===== src/rtl/muldiv_unit.sv =====
// Iterative 32-iteration multiply/divide unit that owns the HI/LO register pair.
// Shift-add multiply (LSB first) and restoring divide (MSB first) under a start/busy/done handshake.
module muldiv_unit #(
    parameter int WIDTH = 32
) (
    input  logic             CLK,
    input  logic             RST,
    input  logic             start,
    input  logic [1:0]       op,
    input  logic [WIDTH-1:0] rs_data,
    input  logic [WIDTH-1:0] rt_data,
    input  logic             flush,
    input  logic             hi_we,
    input  logic             lo_we,
    input  logic [WIDTH-1:0] wdata,
    output logic             busy,
    output logic             done,
    output logic             divzero,
    output logic [WIDTH-1:0] hi,
    output logic [WIDTH-1:0] lo
);

    localparam int CNT_W = $clog2(WIDTH);

    typedef enum logic [1:0] {
        S_IDLE,
        S_CALC,
        S_DONE
    } state_t;

    state_t             state, state_nxt;
    logic [CNT_W-1:0]   cnt;
    logic               dz_q;

    // Operand/working registers: loaded on accept, stepped in CALC, never reset.
    logic               is_div_q;
    logic               neg_res_q;
    logic               neg_rem_q;
    logic [WIDTH-1:0]   opnd_q;
    logic [2*WIDTH-1:0] acc_q;
    logic [WIDTH-1:0]   rem_q;
    logic [WIDTH-1:0]   quo_q;

    logic signed [WIDTH-1:0] rs_s, rt_s;
    logic                    is_signed;
    logic [WIDTH-1:0]        opa, opb;
    logic                    accept, last;

    logic [WIDTH:0]     mul_sum;
    logic [2*WIDTH-1:0] acc_step;
    logic [WIDTH:0]     div_shift;
    logic [WIDTH:0]     div_diff;
    logic               div_ok;
    logic [WIDTH-1:0]   rem_step;
    logic [WIDTH-1:0]   quo_step;

    logic [2*WIDTH-1:0] prod_res;
    logic [WIDTH-1:0]   quo_res, rem_res;

    function automatic logic [WIDTH-1:0] abs_val(input logic signed [WIDTH-1:0] v);
        return v[WIDTH-1] ? WIDTH'(-v) : WIDTH'(v);
    endfunction

    function automatic logic [WIDTH-1:0] fix_sign(input logic [WIDTH-1:0] v, input logic neg);
        return neg ? WIDTH'(-v) : v;
    endfunction

    function automatic logic [2*WIDTH-1:0] fix_sign_wide(input logic [2*WIDTH-1:0] v, input logic neg);
        return neg ? (2*WIDTH)'(-v) : v;
    endfunction

    assign rs_s      = rs_data;
    assign rt_s      = rt_data;
    assign is_signed = op[0];
    assign opa       = is_signed ? abs_val(rs_s) : rs_data;
    assign opb       = is_signed ? abs_val(rt_s) : rt_data;

    assign accept = start && !flush && (state != S_CALC);
    assign last   = (state == S_CALC) && (cnt == CNT_W'(WIDTH - 1));

    assign busy    = (state == S_CALC);
    assign done    = (state == S_DONE);
    assign divzero = (state == S_DONE) && dz_q;

    always_comb begin
        state_nxt = state;
        case (state)
            S_IDLE:  if (start) state_nxt = S_CALC;
            S_CALC:  if (last) state_nxt = S_DONE;
            S_DONE:  state_nxt = start ? S_CALC : S_IDLE;
            default: state_nxt = S_IDLE;
        endcase
        if (flush) state_nxt = S_IDLE;
    end

    // One iteration: multiply adds the multiplicand when the multiplier LSB is set,
    // divide trial-subtracts the divisor from the shifted partial remainder.
    always_comb begin
        mul_sum   = {1'b0, acc_q[2*WIDTH-1:WIDTH]} + (acc_q[0] ? {1'b0, opnd_q} : '0);
        acc_step  = {mul_sum, acc_q[WIDTH-1:1]};
        div_shift = {rem_q, quo_q[WIDTH-1]};
        div_diff  = div_shift - {1'b0, opnd_q};
        div_ok    = !div_diff[WIDTH];
        rem_step  = div_ok ? div_diff[WIDTH-1:0] : div_shift[WIDTH-1:0];
        quo_step  = {quo_q[WIDTH-2:0], div_ok};
    end

    // Divide by zero leaves the remainder equal to |rs|, so the normal remainder
    // fixup already restores rs_data; only the quotient needs overriding.
    always_comb begin
        prod_res = fix_sign_wide(acc_step, neg_res_q);
        quo_res  = dz_q ? '1 : fix_sign(quo_step, neg_res_q);
        rem_res  = fix_sign(rem_step, neg_rem_q);
    end

    always_ff @(posedge CLK) begin
        if (RST) begin
            state <= S_IDLE;
            cnt   <= '0;
            dz_q  <= 1'b0;
            hi    <= '0;
            lo    <= '0;
        end else begin
            state <= state_nxt;
            if (accept) begin
                cnt  <= '0;
                dz_q <= op[1] && (rt_data == '0);
            end else if (state == S_CALC) begin
                cnt <= cnt + 1'b1;
            end
            if (last && !flush) begin
                if (is_div_q) begin
                    hi <= rem_res;
                    lo <= quo_res;
                end else begin
                    hi <= prod_res[2*WIDTH-1:WIDTH];
                    lo <= prod_res[WIDTH-1:0];
                end
            end else if (state != S_CALC) begin
                if (hi_we) hi <= wdata;
                if (lo_we) lo <= wdata;
            end
        end
    end

    always_ff @(posedge CLK) begin
        if (accept) begin
            is_div_q  <= op[1];
            neg_res_q <= is_signed && (rs_data[WIDTH-1] ^ rt_data[WIDTH-1]);
            neg_rem_q <= is_signed && rs_data[WIDTH-1];
            opnd_q    <= op[1] ? opb : opa;
            acc_q     <= {{WIDTH{1'b0}}, opb};
            rem_q     <= '0;
            quo_q     <= opa;
        end else if (state == S_CALC) begin
            acc_q <= acc_step;
            rem_q <= rem_step;
            quo_q <= quo_step;
        end
    end

endmodule


===== config.mk =====
export PLATFORM = asap7
export DESIGN_NAME = muldiv_unit
export DESIGN_NICKNAME = d
export VERILOG_FILES = /design/src/rtl/muldiv_unit.sv
export SDC_FILE = /design/constraint.sdc
export NUM_CORES = 1
export LEC_CHECK = 0
export ABC_AREA = 0
export BUFFER_PORTS_ARGS = -buffer_cell BUFx2_ASAP7_75t_R
export CAP_MARGIN = 40
export CORE_UTILIZATION = 56
export CORNER = BC
export CTS_CLUSTER_DIAMETER = 10
export DETAILED_ROUTE_END_ITERATION = 12
export GPL_TIMING_DRIVEN = 0
export PLACE_DENSITY = 0.79
export SLEW_MARGIN = 15
export SYNTH_ARGS = -nofsm -noshare
export SYNTH_HDL_FRONTEND = slang
export SYNTH_SLANG_ARGS = --single-unit

===== constraint.sdc =====
# times in ps, capacitances in fF
create_clock -name CLK -period 500 [get_ports CLK]
set_input_delay 75 -clock CLK [delete_from_list [all_inputs] [get_ports CLK]]
set_output_delay 75 -clock CLK [all_outputs]
set_load 2 [all_outputs]

After elaboration in Yosys (flattened, before gate mapping)
Index checks and enable logic that the tools add are counted.
{"block": "classes", "n_mux": 27, "reduce_logical": 21, "n_eq_ne": 6, "n_addsub": 8, "bitwise_logic": 1}
{"op": "$mux 32", "count": 22}
{"op": "$neg 32->32", "count": 4}
{"op": "$mux 64", "count": 1}
{"op": "$neg 64->64", "count": 1}
{"op": "$add 32x32->33", "count": 1}
{"op": "$sub 33x32->33", "count": 1}
{"op": "$logic_not 32->1", "count": 1}
{"op": "$logic_and 1x1->1", "count": 8}
{"op": "$reduce_bool 2->1", "count": 4}
{"op": "$pmux 2 s3", "count": 1}
{"op": "$reduce_and 2->1", "count": 3}
{"op": "$add 5x1->5 const B", "count": 1}
{"op": "$eq 5x5->1 const B", "count": 1}
{"op": "$mux 2", "count": 2}
{"op": "$ne 2x1->1 const B", "count": 2}
{"op": "$reduce_or 2->1", "count": 2}
{"op": "$eq 2x1->1 const B", "count": 1}
{"op": "$eq 2x2->1 const B", "count": 1}
{"op": "$logic_not 1->1", "count": 2}
{"op": "$logic_not 2->1", "count": 1}
{"op": "$ne 2x2->1 const B", "count": 1}
{"op": "$mux 1", "count": 1}
{"op": "$xor 1x1->1", "count": 1}
{"block": "word_totals", "register_bits": 235, "word_cells": 76}

Logic depth before layout (Yosys ltp)
Gate-level depths: netlist of run 1.
{"block": "logic_depth", "ltp_word": 7, "mapped_depth": 23, "mapped_depth_nobuf": 17}

Least setup slack after synthesis of run 1
No wires, ideal clock.
{"block": "synth_timing", "kind": "reg2reg", "startpoint": "register acc_q[0]", "endpoint": "register hi[28]", "required_time_ps": 484.9, "arrival_time_ps": 554.7, "stages_incl_launch_ff": 23, "synth_period_minus_slack_ps": 569.8, "setup_slack_ps": -69.8, "cell_sequence": "DFFHQNx1 BUFx2 BUFx2 BUFx2 BUFx2 BUFx2 BUFx2 NOR2x1 FAx1 NOR2x1 MAJx2 AO21x1 AO21x1 AO21x1 AO21x1 XNOR2x2 AND5x1 AND4x1 AND4x1 OR3x1 AO21x1 AND4x1 OA21x2"}
{"block": "synth_between", "elab_chain_len": 6}
{"element": "from (decl)", "line_no": "40", "source": "logic [2*WIDTH-1:0] acc_q;"}
{"element": "from (signal assigned)", "line_no": "152", "source": "acc_q <= {{WIDTH{1'b0}}, opb};"}
{"element": "from (signal assigned)", "line_no": "156", "source": "acc_q <= acc_step;"}
{"element": "$mux 32 *", "line_no": "99", "source": "mul_sum = {1'b0, acc_q[2*WIDTH-1:WIDTH]} + (acc_q[0] ? {1'b0, opnd_q} : '0);"}
{"element": "$add 32x32->33 *", "line_no": "99"}
{"element": "$neg 64->64", "line_no": "69", "source": "return neg ? (2*WIDTH)'(-v) : v;"}
{"element": "$mux 64 *", "line_no": "69"}
{"element": "$mux 32 *", "line_no": "132", "source": "if (is_div_q) begin"}
{"element": "$mux 32 *", "line_no": "131", "source": "if (last && !flush) begin"}
{"element": "to (signal assigned)", "line_no": "133", "source": "hi <= rem_res;"}
{"element": "to (signal assigned)", "line_no": "136", "source": "hi <= prod_res[2*WIDTH-1:WIDTH];"}
{"element": "to (signal assigned)", "line_no": "140", "source": "if (hi_we) hi <= wdata;"}
{"element": "to (decl)", "line_no": "19", "source": "output logic [WIDTH-1:0] hi,"}
Mark *: on every way between the ends. The rest lies on a longest branch, timed or not.
A chain may end at the register's enable or synchronous reset.

Final worst setup path of run 1
{"block": "layout_timing", "startpoint": "register opnd_q[0]", "endpoint": "register hi[17]"}
{"block": "layout_between", "elab_chain_len": 6, "word_cells_on_any_way": 10, "classes_between": "4 x add/sub; 6 x mux"}
{"element": "from (decl)", "line_no": "39", "source": "logic [WIDTH-1:0] opnd_q;"}
{"element": "from (signal assigned)", "line_no": "151", "source": "opnd_q <= op[1] ? opb : opa;"}
{"element": "$mux 32 or $sub 33x32->33 (tied branches)", "line_no": "99, 102"}
{"element": "$add 32x32->33 or $mux 32 (tied branches)", "line_no": "99, 104"}
{"element": "$neg 64->64 or $neg 32->32 (tied branches)", "line_no": "69, 65"}
{"element": "$mux 64 or $mux 32 (tied branches)", "line_no": "69, 65"}
{"element": "$mux 32 *", "line_no": "132"}
{"element": "$mux 32 *", "line_no": "131"}
Marked as above.

==> results of run 1 <==
-- routing by layer --
layer | global-route usage [%] | part of all wire [%] | vias to the layer above
M4 | 6.59 | 17 | 325
M2 | 38.0 | 32 | 15800
M5 | 4.58 | 4.3 | 16
M1 | - | - | 10300
M7 | 0.151 | 0.096 | -
M6 | 0 | 0.15 | 2
M3 | 33.8 | 46 | 2781
-- layout make-up --
cell class                      count  area [sq um]
Multi-Input combinational cell   2090           242
Fill cell                        3045           231
Sequential cell                   235          68.5
Buffer                            202          15.1
Timing Repair Buffer              181          13.4
Inverter                          232          10.1
Clock buffer                       23          6.68
Tap cell                          180          5.25
Clock inverter                     11          2.30
-- final timing paths --
kind / endpoint / slack [ps] / cells past startpoint
worst min register to register: acc_q[33] / 40 / 1
worst max-delay path: hi[17] / 5 / 20
worst min-delay path: state[0] / 25 / 3
worst max register to register: hi[17] / 5 / 20
-- timing repair --
action                                  in CTS  in global routing
pin swaps                                    8                  2
setup buffers                               10                  1
endpoints found under the setup margin      21                 17
gates resized for setup                      6                  8
-- sequential cells by signal, summed over array words and instances, names as in the netlist --
register	cells
neg_rem_q	1
cnt	5
opnd_q	32
lo	32
is_div_q	1
rem_q	32
acc_q	64
dz_q	1
state	2
quo_q	32
neg_res_q	1
hi	32
-- critical path, cell delays in order (launching register included) --
cell and delay [ps]:
DFFHQNx1 35, BUFx3 20, INVx1 13, AND2x2 17, FAx1 19, MAJx2 28
OA211x2 26, OA21x2 20, AOI221x1 17, OA211x2 24, BUFx3 20, XNOR2x2 30
BUFx3 21, NAND2x2 17, AND4x2 32, AND4x1 29, BUFx6f 18, AO21x1 18
XOR2x2 25, OA211x2 23, OA21x2 18
-- per-stage QoR --
step,cell area (sq um),total power [mW]
6_report,364,3.59
5_1_grt,364,3.65
4_1_cts,364,3.55
3_5_place_dp,354,2.82
3_3_place_gp,354,2.80
2_1_floorplan,336,2.54
-- kinds of logic (layout without fill, tap and decap cells) --
logic type	after synthesis	after routing	share of synthesized area, %
AND/OR/NAND/NOR	830	830	22.8
flip-flops	235	235	20.4
adder cells (fa/ha/maj)	25	25	1.02
AO/OA/AOI/OAI	927	927	33.5
XOR/XNOR	308	308	14.7
buffers and inverters	438	649	7.52
-- Yosys cell counts, drive strengths merged (23+ instances only) --
| master | count |
|---|---|
| OAI22 | 83 |
| OR2 | 58 |
| MAJ | 23 |
| OR3 | 73 |
| DFFHQN | 235 |
| OAI21 | 55 |
| AO31 | 25 |
| AND2 | 184 |
| NAND2 | 146 |
| AO221 | 83 |
| XOR2 | 71 |
| AND4 | 45 |
| NOR2 | 92 |
| AND3 | 145 |
| OR4 | 24 |
| OA21 | 125 |
| AOI21 | 60 |
| BUF | 206 |
| AO21 | 249 |
| XNOR2 | 237 |
| AO32 | 52 |
| INV | 232 |
| OA211 | 91 |
-- power by group through the flow --
| stage | sequential (mW) | combinational, mW | clock [mW] |
|---|---|---|---|
| after floorplan | 0.963 | 1.58 | 0 |
| after global placement | 0.985 | 1.81 | 0 |
| after detailed placement | 0.987 | 1.84 | 0 |
| after CTS | 0.966 | 1.85 | 0.741 |
| after global routing | 0.973 | 1.92 | 0.762 |
| final | 0.971 | 1.87 | 0.744 |
==> key figures, run 1 <==
Clock tree
  – Number of buffers created by CTS: 19
  – Htree depth: 1
  – Clk Latency, worst-skew pair: 73 ps
  – CTS Buffer Depth: 3
  – CTS clk-pin slew, worst paths: 14 ps
  – CTS tree: done
  – Hold_buf cts: 0
  – Root Buffer: BUFx8
  – CTS Sinks: 235

Place
  – Dpl hpwl: 8550 microns
  – RD Place Congestion: 0.702
  – Pre-CTS setup slack: -56.6 ps
  – Number of I/O port buffers: 170
  – Post-Place Cells: 3,113

Critical path
  – Worst EP required: 563 ps
  – Worst-path maximum fanout: 10
  – Worst Setup Path Type: reg2reg
  – Setup crit end kind: flop
  – Reg2reg start: opnd_q[0]
  – Critical path startpoint: opnd_q[0]
  – Worst path arrival time: 558 ps
  – CP Launch Type: flop

Global route
  – Vias in the first global route: 25,300
  – Total track usage: 17.0%
  – Total gr overflow: 0
  – Largest net degree at the start of global routing: 29
  – First-pass GRT wire length: 14,800 microns

Floorplan
  – IO Pins: 171
  – DIE AREA: 702 sq um
  – Row count: 90
  – Die Ht: 26.5 microns
  – Horiz. Die Dim: 26.5 microns
  – Starting density of the core: 56.5%
  – Total core area: 594 sq um

Yosys
  – Yosys reg bits: 235
  – Yosys warnings: 1
  – Distinct cells, synth: 39
  – Cells after Synth: 2,763
  – Top cells by area, synth: DFFHQNx1 (20%), XNOR2x2 (11%), AO21x1 (6.5%)
  – Main synth FF type: DFFHQNx1
  – Syn_area_per_cell: 0.122 sq um
  – Seq/Total Area, Yosys: 20.4%
  – Synth top area share: 20.4%
  – Syn Std Cell Area: 336 sq um
  – Net count after synthesis: 2,869
  – Asr flop ratio synth: 0%
  – Post-synth top area cell: DFFHQNx1

Finish
  – Layout Utilization: 61.2%
  – Nets: 3,067
  – Share of layout cells above drive strength 1: 43.1%
  – Most frequent cells in the layout: BUFx2 (361), AO21x1 (244), XNOR2x2 (237)
  – Final cell count without fillers: 3,154
  – Most common cell after layout, fill and taps aside: BUFx2
  – Number of diodes: 0
  – Layout area overhead: 8.28%

Job
  – Max-cap viol count: 0

Outcome
  – Status: finished clean

Pwr
  – Highest ir drop seen on vdd: 0.00361 V
  – Total power per unit cell area: 9860 nW/um^2
  – Switching part of the total: 39.2%
  – Clock Power Share: 20.8%
  – Psw: 1.40 mW
  – P_int: 2.18 mW
  – Combinational group share of total power: 52.2%
  – Reg power frac: 27.1%
  – Pleak: 248 nW

Detailed routing
  – Total wire length: 10,400 microns
  – Final ANT Viol Nets: 0
  – Vias per std cell: 9.26
  – Wire length on M3: 4810 microns
  – Wire length on M4: 1780 microns
  – Detailed Route Iter0 Violations: 947
  – Iteration count of the initial detailed-routing pass: 5
  – Vias: 29,200
  – DRC viols: 0
  – Routed WL per cell: 3.29 microns
  – Post-route M2 wirelength: 3310 microns

STA
  – Worst Skew: 9.14 ps
  – Final setup fails: 0
  – Tmin final: 495 ps
  – Relative slew slack: 65.6%
  – Slew at the pin with the worst max-slew slack: 110 ps
  – Final slew viol count: 0
  – Hold WS: 24.7 ps
  – Worst Slack Setup Final: 5.15 ps
  – Fin. Hold Viols: 0
  – Fmax: 2.02 GHz
  – Crit share post-route: 99.0%
  – RSZ-0062 raised after global routing: no
  – TNS Setup: 0 ps

Min path
  – Hold Path Class: in2reg
  – Hold path startpoint: flush
(Power assumes the default switching activity.)
==> run 2: changes to the inputs <==
--- a/config.mk
+++ b/config.mk
@@ -14,6 +14,7 @@
 export DETAILED_ROUTE_END_ITERATION = 12
 export GPL_TIMING_DRIVEN = 0
 export PLACE_DENSITY = 0.79
+export SETUP_SLACK_MARGIN = 50.0
 export SLEW_MARGIN = 15
 export SYNTH_ARGS = -nofsm -noshare
 export SYNTH_HDL_FRONTEND = slang
==> run 2 against run 1 <==
  * Clock skew decreased by 1.1 ps
  * Core utilization is 2.1 points higher
  * Via count grew 1.7%
  * Die area is the same
  * Setup slack better by 14 ps
  * Total power grew 4.1%
  * Global-route usage grew 0.32 points
==> key figures, run 2 (synthesized netlist as in run 1, its figures left out) <==
Outcome
  – Status: finished clean

Clock tree
  – Clk Latency, worst-skew pair: 72 ps (about the same)
  – Number of buffers created by CTS: 20 (+1)
  – Htree depth: 1 (unchanged)
  – CTS Sinks: 235 (unchanged)
  – CTS tree: done
  – Root Buffer: BUFx8
  – Hold_buf cts: 0 (unchanged)
  – CTS clk-pin slew, worst paths: 14 ps (about the same)
  – CTS Buffer Depth: 3 (unchanged)

Floorplan
  – Horiz. Die Dim: 26.5 microns (unchanged)
  – Total core area: 594 sq um (unchanged)
  – Die Ht: 26.5 microns (unchanged)
  – Row count: 90 (unchanged)
  – Starting density of the core: 56.5% (unchanged)
  – DIE AREA: 702 sq um (unchanged)
  – IO Pins: 171 (unchanged)

Detailed routing
  – Final ANT Viol Nets: 0 (unchanged)
  – Total wire length: 10,600 microns (+2.4%)
  – Vias per std cell: 9.22 (-0.38%)
  – DRC viols: 0 (unchanged)
  – Routed WL per cell: 3.30 microns (+0.33%)
  – Iteration count of the initial detailed-routing pass: 7 (+2)
  – Vias: 29,700 (+1.7%)
  – Detailed Route Iter0 Violations: 995 (+5.1%)

Finish
  – Number of diodes: 0 (unchanged)
  – Final instance area: 376 sq um (+3.4%)
  – Most flops, register: acc_q
  – Most common cell after layout, fill and taps aside: BUFx2
  – Most frequent cells in the layout: BUFx2 (360), AO21x1 (243), XNOR2x2 (237)
  – Fillers: 3,063 (+0.59%)
  – Share of layout cells above drive strength 1: 45.3% (+2.2 points)
  – Largest register FFs: 64 (unchanged)
  – Layout area overhead: 11.9%
  – Nets: 3,132 (+2.1%)

STA
  – Tmin final: 481 ps (-14.0 ps)
  – Slew at the pin with the worst max-slew slack: 112 ps (+1.64 ps)
  – Worst Slack Setup Final: 19.1 ps (+14.0 ps)
  – Fmax: 2.08 GHz (+2.9%)
  – Final slew viol count: 0 (unchanged)
  – Fin. Hold Viols: 0 (unchanged)
  – Relative slew slack: 65.1% (-0.51 points)
  – RSZ-0062 raised after global routing: yes
  – Worst Skew: 8.06 ps (-1.08 ps)
  – Crit share post-route: 96.2% (-2.8 points)
  – Final setup fails: 0 (unchanged)
  – Hold WS: 26.7 ps (+1.94 ps)

Pwr
  – Pleak: 261 nW (+5.4%)
  – Total power per unit cell area: 9930 nW/um^2 (+0.72%)
  – Highest ir drop seen on vdd: 0.00393 V (+8.9%)

Critical path
  – Worst Setup Path Type: reg2reg
  – CP Launch Type: flop
  – Worst path arrival time: 542 ps (-15 ps)
  – Worst EP required: 562 ps (about the same)
  – Setup crit end kind: flop
  – Worst-path maximum fanout: 5 (-5)

Place
  – Dpl hpwl: 8550 microns (about the same)
  – Placed Area: 355 sq um (+0.42%)
  – Pre-CTS setup slack: -33.8 ps (+22.8 ps)
  – RD Place Congestion: 0.694 (-1.1%)
  – Number of I/O port buffers: 170 (unchanged)

Global route
  – Vias in the first global route: 25,300 (+0.27%)
  – Total track usage: 17.4% (+0.32 points)
  – Total gr overflow: 0 (unchanged)
  – First-pass GRT wire length: 15,100 microns (+1.7%)
  – Largest net degree at the start of global routing: 24 (-17%)

Min path
  – Hold Path Class: in2reg

Job
  – Max-cap viol count: 0 (unchanged)
[run 2: final cells by class]
| type | instances | area [sq um] | share of cell area, % |
|---|---|---|---|
| Clock buffer | 22 | 6.42 | 1.71 |
| Buffer | 206 | 16.6 | 4.42 |
| Multi-Input combinational cell | 2090 | 245 | 65.2 |
| Inverter | 232 | 10.2 | 2.72 |
| Timing Repair Buffer | 241 | 19.8 | 5.27 |
| Tap cell | 180 | 5.25 | 1.40 |
| Sequential cell | 235 | 68.6 | 18.2 |
| Clock inverter | 13 | 4.10 | 1.09 |
[run 2: what timing repair did]
item                                    CTS  global route
endpoints found under the setup margin   49            47
gates resized for setup                  50            24
gates cloned                              2             0
setup buffers                            55            14
pin swaps                                74            62
[run 2: worst paths after layout]
path	start	endpoint	slack, ps	cells past startpoint
worst max-delay path	acc_q[0]	hi[28]	19	22
worst min-delay path	wdata[26]	lo[26]	27	3
worst max register to register	acc_q[0]	hi[28]	19	22
worst min register to register	rem_q[30]	rem_q[30]	40	1
[run 2: metal layers]
metal / up-vias / global-route usage, % / wire [microns] / share of wire [%]
M7: - / 0 / 3 / 0.028
M6: 2 / 0 / 12 / 0.11
M5: 14 / 4.57 / 445 / 4.2
M4: 346 / 6.83 / 1940 / 18
M3: 3052 / 34.2 / 4920 / 46
M2: 15800 / 39.1 / 3310 / 31
M1: 10400 / - / - / -
[run 2: critical path, stage by stage (launching register included)]
cell and delay (ps):
DFFHQNx1 39, BUFx6f 15, BUFx12f 13, BUFx12f 12
BUFx12f 12, BUFx12f 12, BUFx12f 11, NOR2x2 8
FAx1 29, BUFx3 20, AOI221x1 12, AO21x2 26
AOI21x1 14, OA31x2 25, XNOR2x2 31, AOI21x1 23
AND5x2 33, AND4x2 32, AND4x1 26, OR3x1 13
AO21x1 16, AND4x1 23, OA21x2 16
[run 2: power breakdown]
group | switching (mW) | leakage [nW] | total (mW) | internal [mW]
combinational | 0.995 | 216 | 1.99 | 0.998
sequential | 0.111 | 37.4 | 0.969 | 0.858
clock | 0.371 | 8.42 | 0.771 | 0.400
total | 1.48 | 261 | 3.73 | 2.26
[run 2: through the flow]
| step | util [%] | instances | setup TNS, ps | power (mW) |
|---|---|---|---|---|
| 6_report | 63.2 | 3219 | 0 | 3.73 |
| 5_1_grt | 63.2 | 3219 | 0 | 3.80 |
| 4_1_cts | 62.8 | 3205 | 0 | 3.66 |
| 3_5_place_dp | 59.8 | 3113 | -167 | 2.84 |
| 3_3_place_gp | 59.8 | 3113 | -146 | 2.82 |
| 2_1_floorplan | - | 2763 | 0 | 2.56 |
==> run 3: changes to the inputs <==
--- a/config.mk
+++ b/config.mk
@@ -8,12 +8,12 @@
 export ABC_AREA = 0
 export BUFFER_PORTS_ARGS = -buffer_cell BUFx2_ASAP7_75t_R
 export CAP_MARGIN = 40
-export CORE_UTILIZATION = 56
+export CORE_UTILIZATION = 65
 export CORNER = BC
 export CTS_CLUSTER_DIAMETER = 10
 export DETAILED_ROUTE_END_ITERATION = 12
 export GPL_TIMING_DRIVEN = 0
-export PLACE_DENSITY = 0.79
+export PLACE_DENSITY = 0.87
 export SETUP_SLACK_MARGIN = 50.0
 export SLEW_MARGIN = 15
 export SYNTH_ARGS = -nofsm -noshare
==> constraint.sdc (replaced) <==
# times in ps, capacitances in fF
create_clock -name CLK -period 600 [get_ports CLK]
set_input_delay 90 -clock CLK [delete_from_list [all_inputs] [get_ports CLK]]
set_output_delay 90 -clock CLK [all_outputs]
set_load 2 [all_outputs]
==> run 3 against run 2 <==
  * Die area shrank 13%
  * Sequential power decreased by 17%
  * Fmax decreased by 12%
  * First-iteration DRC count shrank 0.30%
  * Largest power group unchanged
  * Non-clock buffer count fell by 66
  * Clock skew up 3.7 ps
  * Global-route usage up 1.8 points
  * Routed wire length fell by 4.3%
  * Final cell count down 2.6%
  * Count of clock-buffer cells in the layout decreased by 2
  * Clock power is 30% lower
==> key figures, run 3 (synthesized netlist as in run 1, its figures left out) <==
Finish
  – Largest register FFs: 64 (unchanged)
  – Number of diodes: 0 (unchanged)
  – Layout area overhead: 7.66%
  – Most flops, register: acc_q
  – Fillers: 2,571 (-16%)
  – Most frequent cells in the layout: BUFx2 (364), AO21x1 (246), XNOR2x2 (237)
  – Nets: 3,063 (-2.2%)
  – Final cell count without fillers: 3,134 (-2.6%)
  – Most common cell after layout, fill and taps aside: BUFx2
  – Share of layout cells above drive strength 1: 42.8% (-2.6 points)
  – Final instance area: 362 sq um (-3.8%)

Global route
  – Grt peak-use layer: M2
  – Grt M4 use: 7.58% (+0.75 points)
  – First-pass GRT wire length: 14,600 microns (-3.3%)
  – Total track usage: 19.1% (+1.8 points)
  – Grt M2 use: 42.1% (+3.1 points)
  – M3 Use GR: 37.7% (+3.5 points)
  – Vias in the first global route: 25,300 (-0.012%)
  – Total gr overflow: 0 (unchanged)
  – Largest net degree at the start of global routing: 25 (+4.2%)

Critical path
  – Setup crit end kind: flop
  – CP Launch Type: flop
  – Reg-to-reg endpoint: hi[28]
  – Reg2reg start: acc_q[0]
  – Worst path arrival time: 604 ps (+61 ps)
  – CP max stage cell: DFFHQNx1
  – FF-to-FF setup slack: 54 ps (+35 ps)
  – Worst setup path endpoint: hi[28]
  – Worst Setup Path Type: reg2reg
  – Worst-path maximum fanout: 10 (+5)
  – Critical path startpoint: acc_q[0]
  – Worst r2r path cells: 22 (unchanged)
  – Slowest Stage Delay on Critical Path: 37 ps (-2 ps)
  – Worst EP required: 657 ps (+96 ps)
  – Critical Path, Cell by Cell: BUFx3, BUFx6f, BUFx6f, BUFx6f, BUFx12f, BUFx12f, NOR2x1, FAx1, NOR2x1, MAJx2, AO21x1, AO21x2, AO21x2, AO21x2, XNOR2x2, AND5x1, AND4x2, AND4x1, OR3x1, AO21x1, AND4x1, OA21x2

Clock tree
  – CTS Sinks: 235 (unchanged)
  – Htree depth: 1 (unchanged)
  – Number of buffers created by CTS: 17 (-15%)
  – CTS tree: done
  – CTS clk-pin slew, worst paths: 14 ps (about the same)
  – CTS Buffer Depth: 3 (unchanged)
  – Root Buffer: BUFx8
  – Hold_buf cts: 0 (unchanged)
  – Clk Latency, worst-skew pair: 74 ps (+3 ps)

Pwr
  – Clock Power Share: 18.6% (-2.1 points)
  – Switching part of the total: 39.5% (-0.058 points)
  – P_int: 1.76 mW (-22%)
  – Psw: 1.15 mW (-22%)
  – Pleak: 246 nW (-6.0%)
  – Combinational group share of total power: 53.5% (about the same)
  – Reg power frac: 27.8% (+1.8 points)
  – Total power per unit cell area: 8030 nW/um^2 (-19%)
  – Highest ir drop seen on vdd: 0.00387 V (-1.7%)

Place
  – Dpl hpwl: 8360 microns (-2.2%)
  – RD Place Congestion: 0.705 (+1.6%)
  – Number of I/O port buffers: 170 (unchanged)
  – Post-Place Cells: 3,099 (-0.45%)
  – Placed Area: 353 sq um (-0.64%)

Detailed routing
  – Routed WL per cell: 3.25 microns (-1.7%)
  – Total wire length: 10,200 microns (-4.3%)
  – Iteration count of the initial detailed-routing pass: 5 (-2)
  – Final ANT Viol Nets: 0 (unchanged)
  – DRC viols: 0 (unchanged)
  – Vias per std cell: 9.37 (+1.6%)
  – Detailed Route Iter0 Violations: 992 (-0.30%)
  – Vias: 29,400 (-1.1%)

STA
  – Final setup fails: 0 (unchanged)
  – Worst Skew: 11.8 ps (+3.73 ps)
  – Tmin final: 546 ps (+65.5 ps)
  – Fmax: 1.83 GHz (-12%)
  – RSZ-0062 raised after global routing: no
  – Final slew viol count: 0 (unchanged)
  – Crit share post-route: 91.1% (-5.1 points)
  – Slew at the pin with the worst max-slew slack: 110 ps (-1.33 ps)
  – Relative slew slack: 65.5% (+0.42 points)
  – Fin. Hold Viols: 0 (unchanged)

Floorplan
  – DIE AREA: 612 sq um (-13%)
  – Die Ht: 24.7 microns (-6.6%)
  – Row count: 83 (-7.8%)
  – IO Pins: 171 (unchanged)
  – Horiz. Die Dim: 24.7 microns (-6.6%)
  – Total core area: 508 sq um (-14%)
  – Starting density of the core: 66.1% (+9.6 points)

Min path
  – Hold Path Class: reg2reg

Job
  – Max-cap viol count: 0 (unchanged)

Outcome
  – Status: finished clean
-- run 3: cell count changes in the layout (fill, tap and decap cells not counted), moves of 6 or more --
cell    change
AND5x1      +6
AND3x4      -6
BUFx6f     -24
BUFx3      -38
AND5x2      -6
AND3x1      +6
-- run 3: per-stage QoR --
stage	util, %	worst slack [ps]	setup TNS (ps)	total power [mW]	hold slack, ps
2_1_floorplan	-	51.5	0	2.11	37.0
3_3_place_gp	69.5	-16.5	-20.9	2.32	37.9
3_5_place_dp	69.5	-24.1	-55.3	2.34	38.3
4_1_cts	71.0	52.6	0	2.86	38.5
6_report	71.1	53.7	0	2.90	38.8
5_1_grt	71.1	47.4	0	2.95	39.5
-- run 3: per-layer routing --
metal  wire length [microns]  vias to the layer above
M1                         -                    10300
M5                       552                       27
M7                         0                        -
M6                        31                        0
M2                      2940                    15300
M3                      4670                     3290
M4                      1980                      423
-- run 3: cell type report --
class / count / area (sq um) / area share [%]
Inverter: 232 / 10.1 / 2.81
Sequential cell: 235 / 68.5 / 19.0
Multi-Input combinational cell: 2090 / 242 / 67.0
Tap cell: 166 / 4.84 / 1.34
Timing Repair Buffer: 175 / 12.8 / 3.55
Clock inverter: 10 / 1.91 / 0.528
Clock buffer: 20 / 5.44 / 1.50
Buffer: 206 / 15.7 / 4.35
-- run 3: worst min path at each step --
stage                 to  slack, ps  cells after the start      start
2_1_floorplan  acc_q[33]         37                      1  acc_q[33]
3_3_place_gp   acc_q[33]         38                      1  acc_q[33]
3_5_place_dp   acc_q[33]         38                      1  acc_q[33]
4_1_cts        acc_q[33]         39                      1  acc_q[33]
5_1_grt        acc_q[33]         39                      1  acc_q[33]
6_report       acc_q[33]         39                      1  acc_q[33]
-- run 3: critical path, delay by kind of cell (launching register included) --
| kind | cells | cell delay [ps] |
|---|---|---|
| flops | 1 | 37 |
| compound gates | 6 | 128 |
| xor+xnor | 1 | 29 |
| buf+inv | 6 | 104 |
| fa+ha+maj | 2 | 56 |
| simple gates | 7 | 162 |
-- run 3: power groups by stage --
stage	logic (mW)	registers [mW]	clock network, mW
after floorplan	1.31	0.802	0
after global placement	1.50	0.821	0
after detailed placement	1.51	0.823	0
after CTS	1.52	0.806	0.536
after global routing	1.59	0.811	0.553
final	1.55	0.809	0.541
-- run 3: what timing repair did --
item                                   CTS  global route
pin swaps                                2             4
resized for setup                       18             3
setup buffers                            1             4
endpoints found under the hold margin    0             0
cloned                                   0             0
setup endpoints to repair               22             2
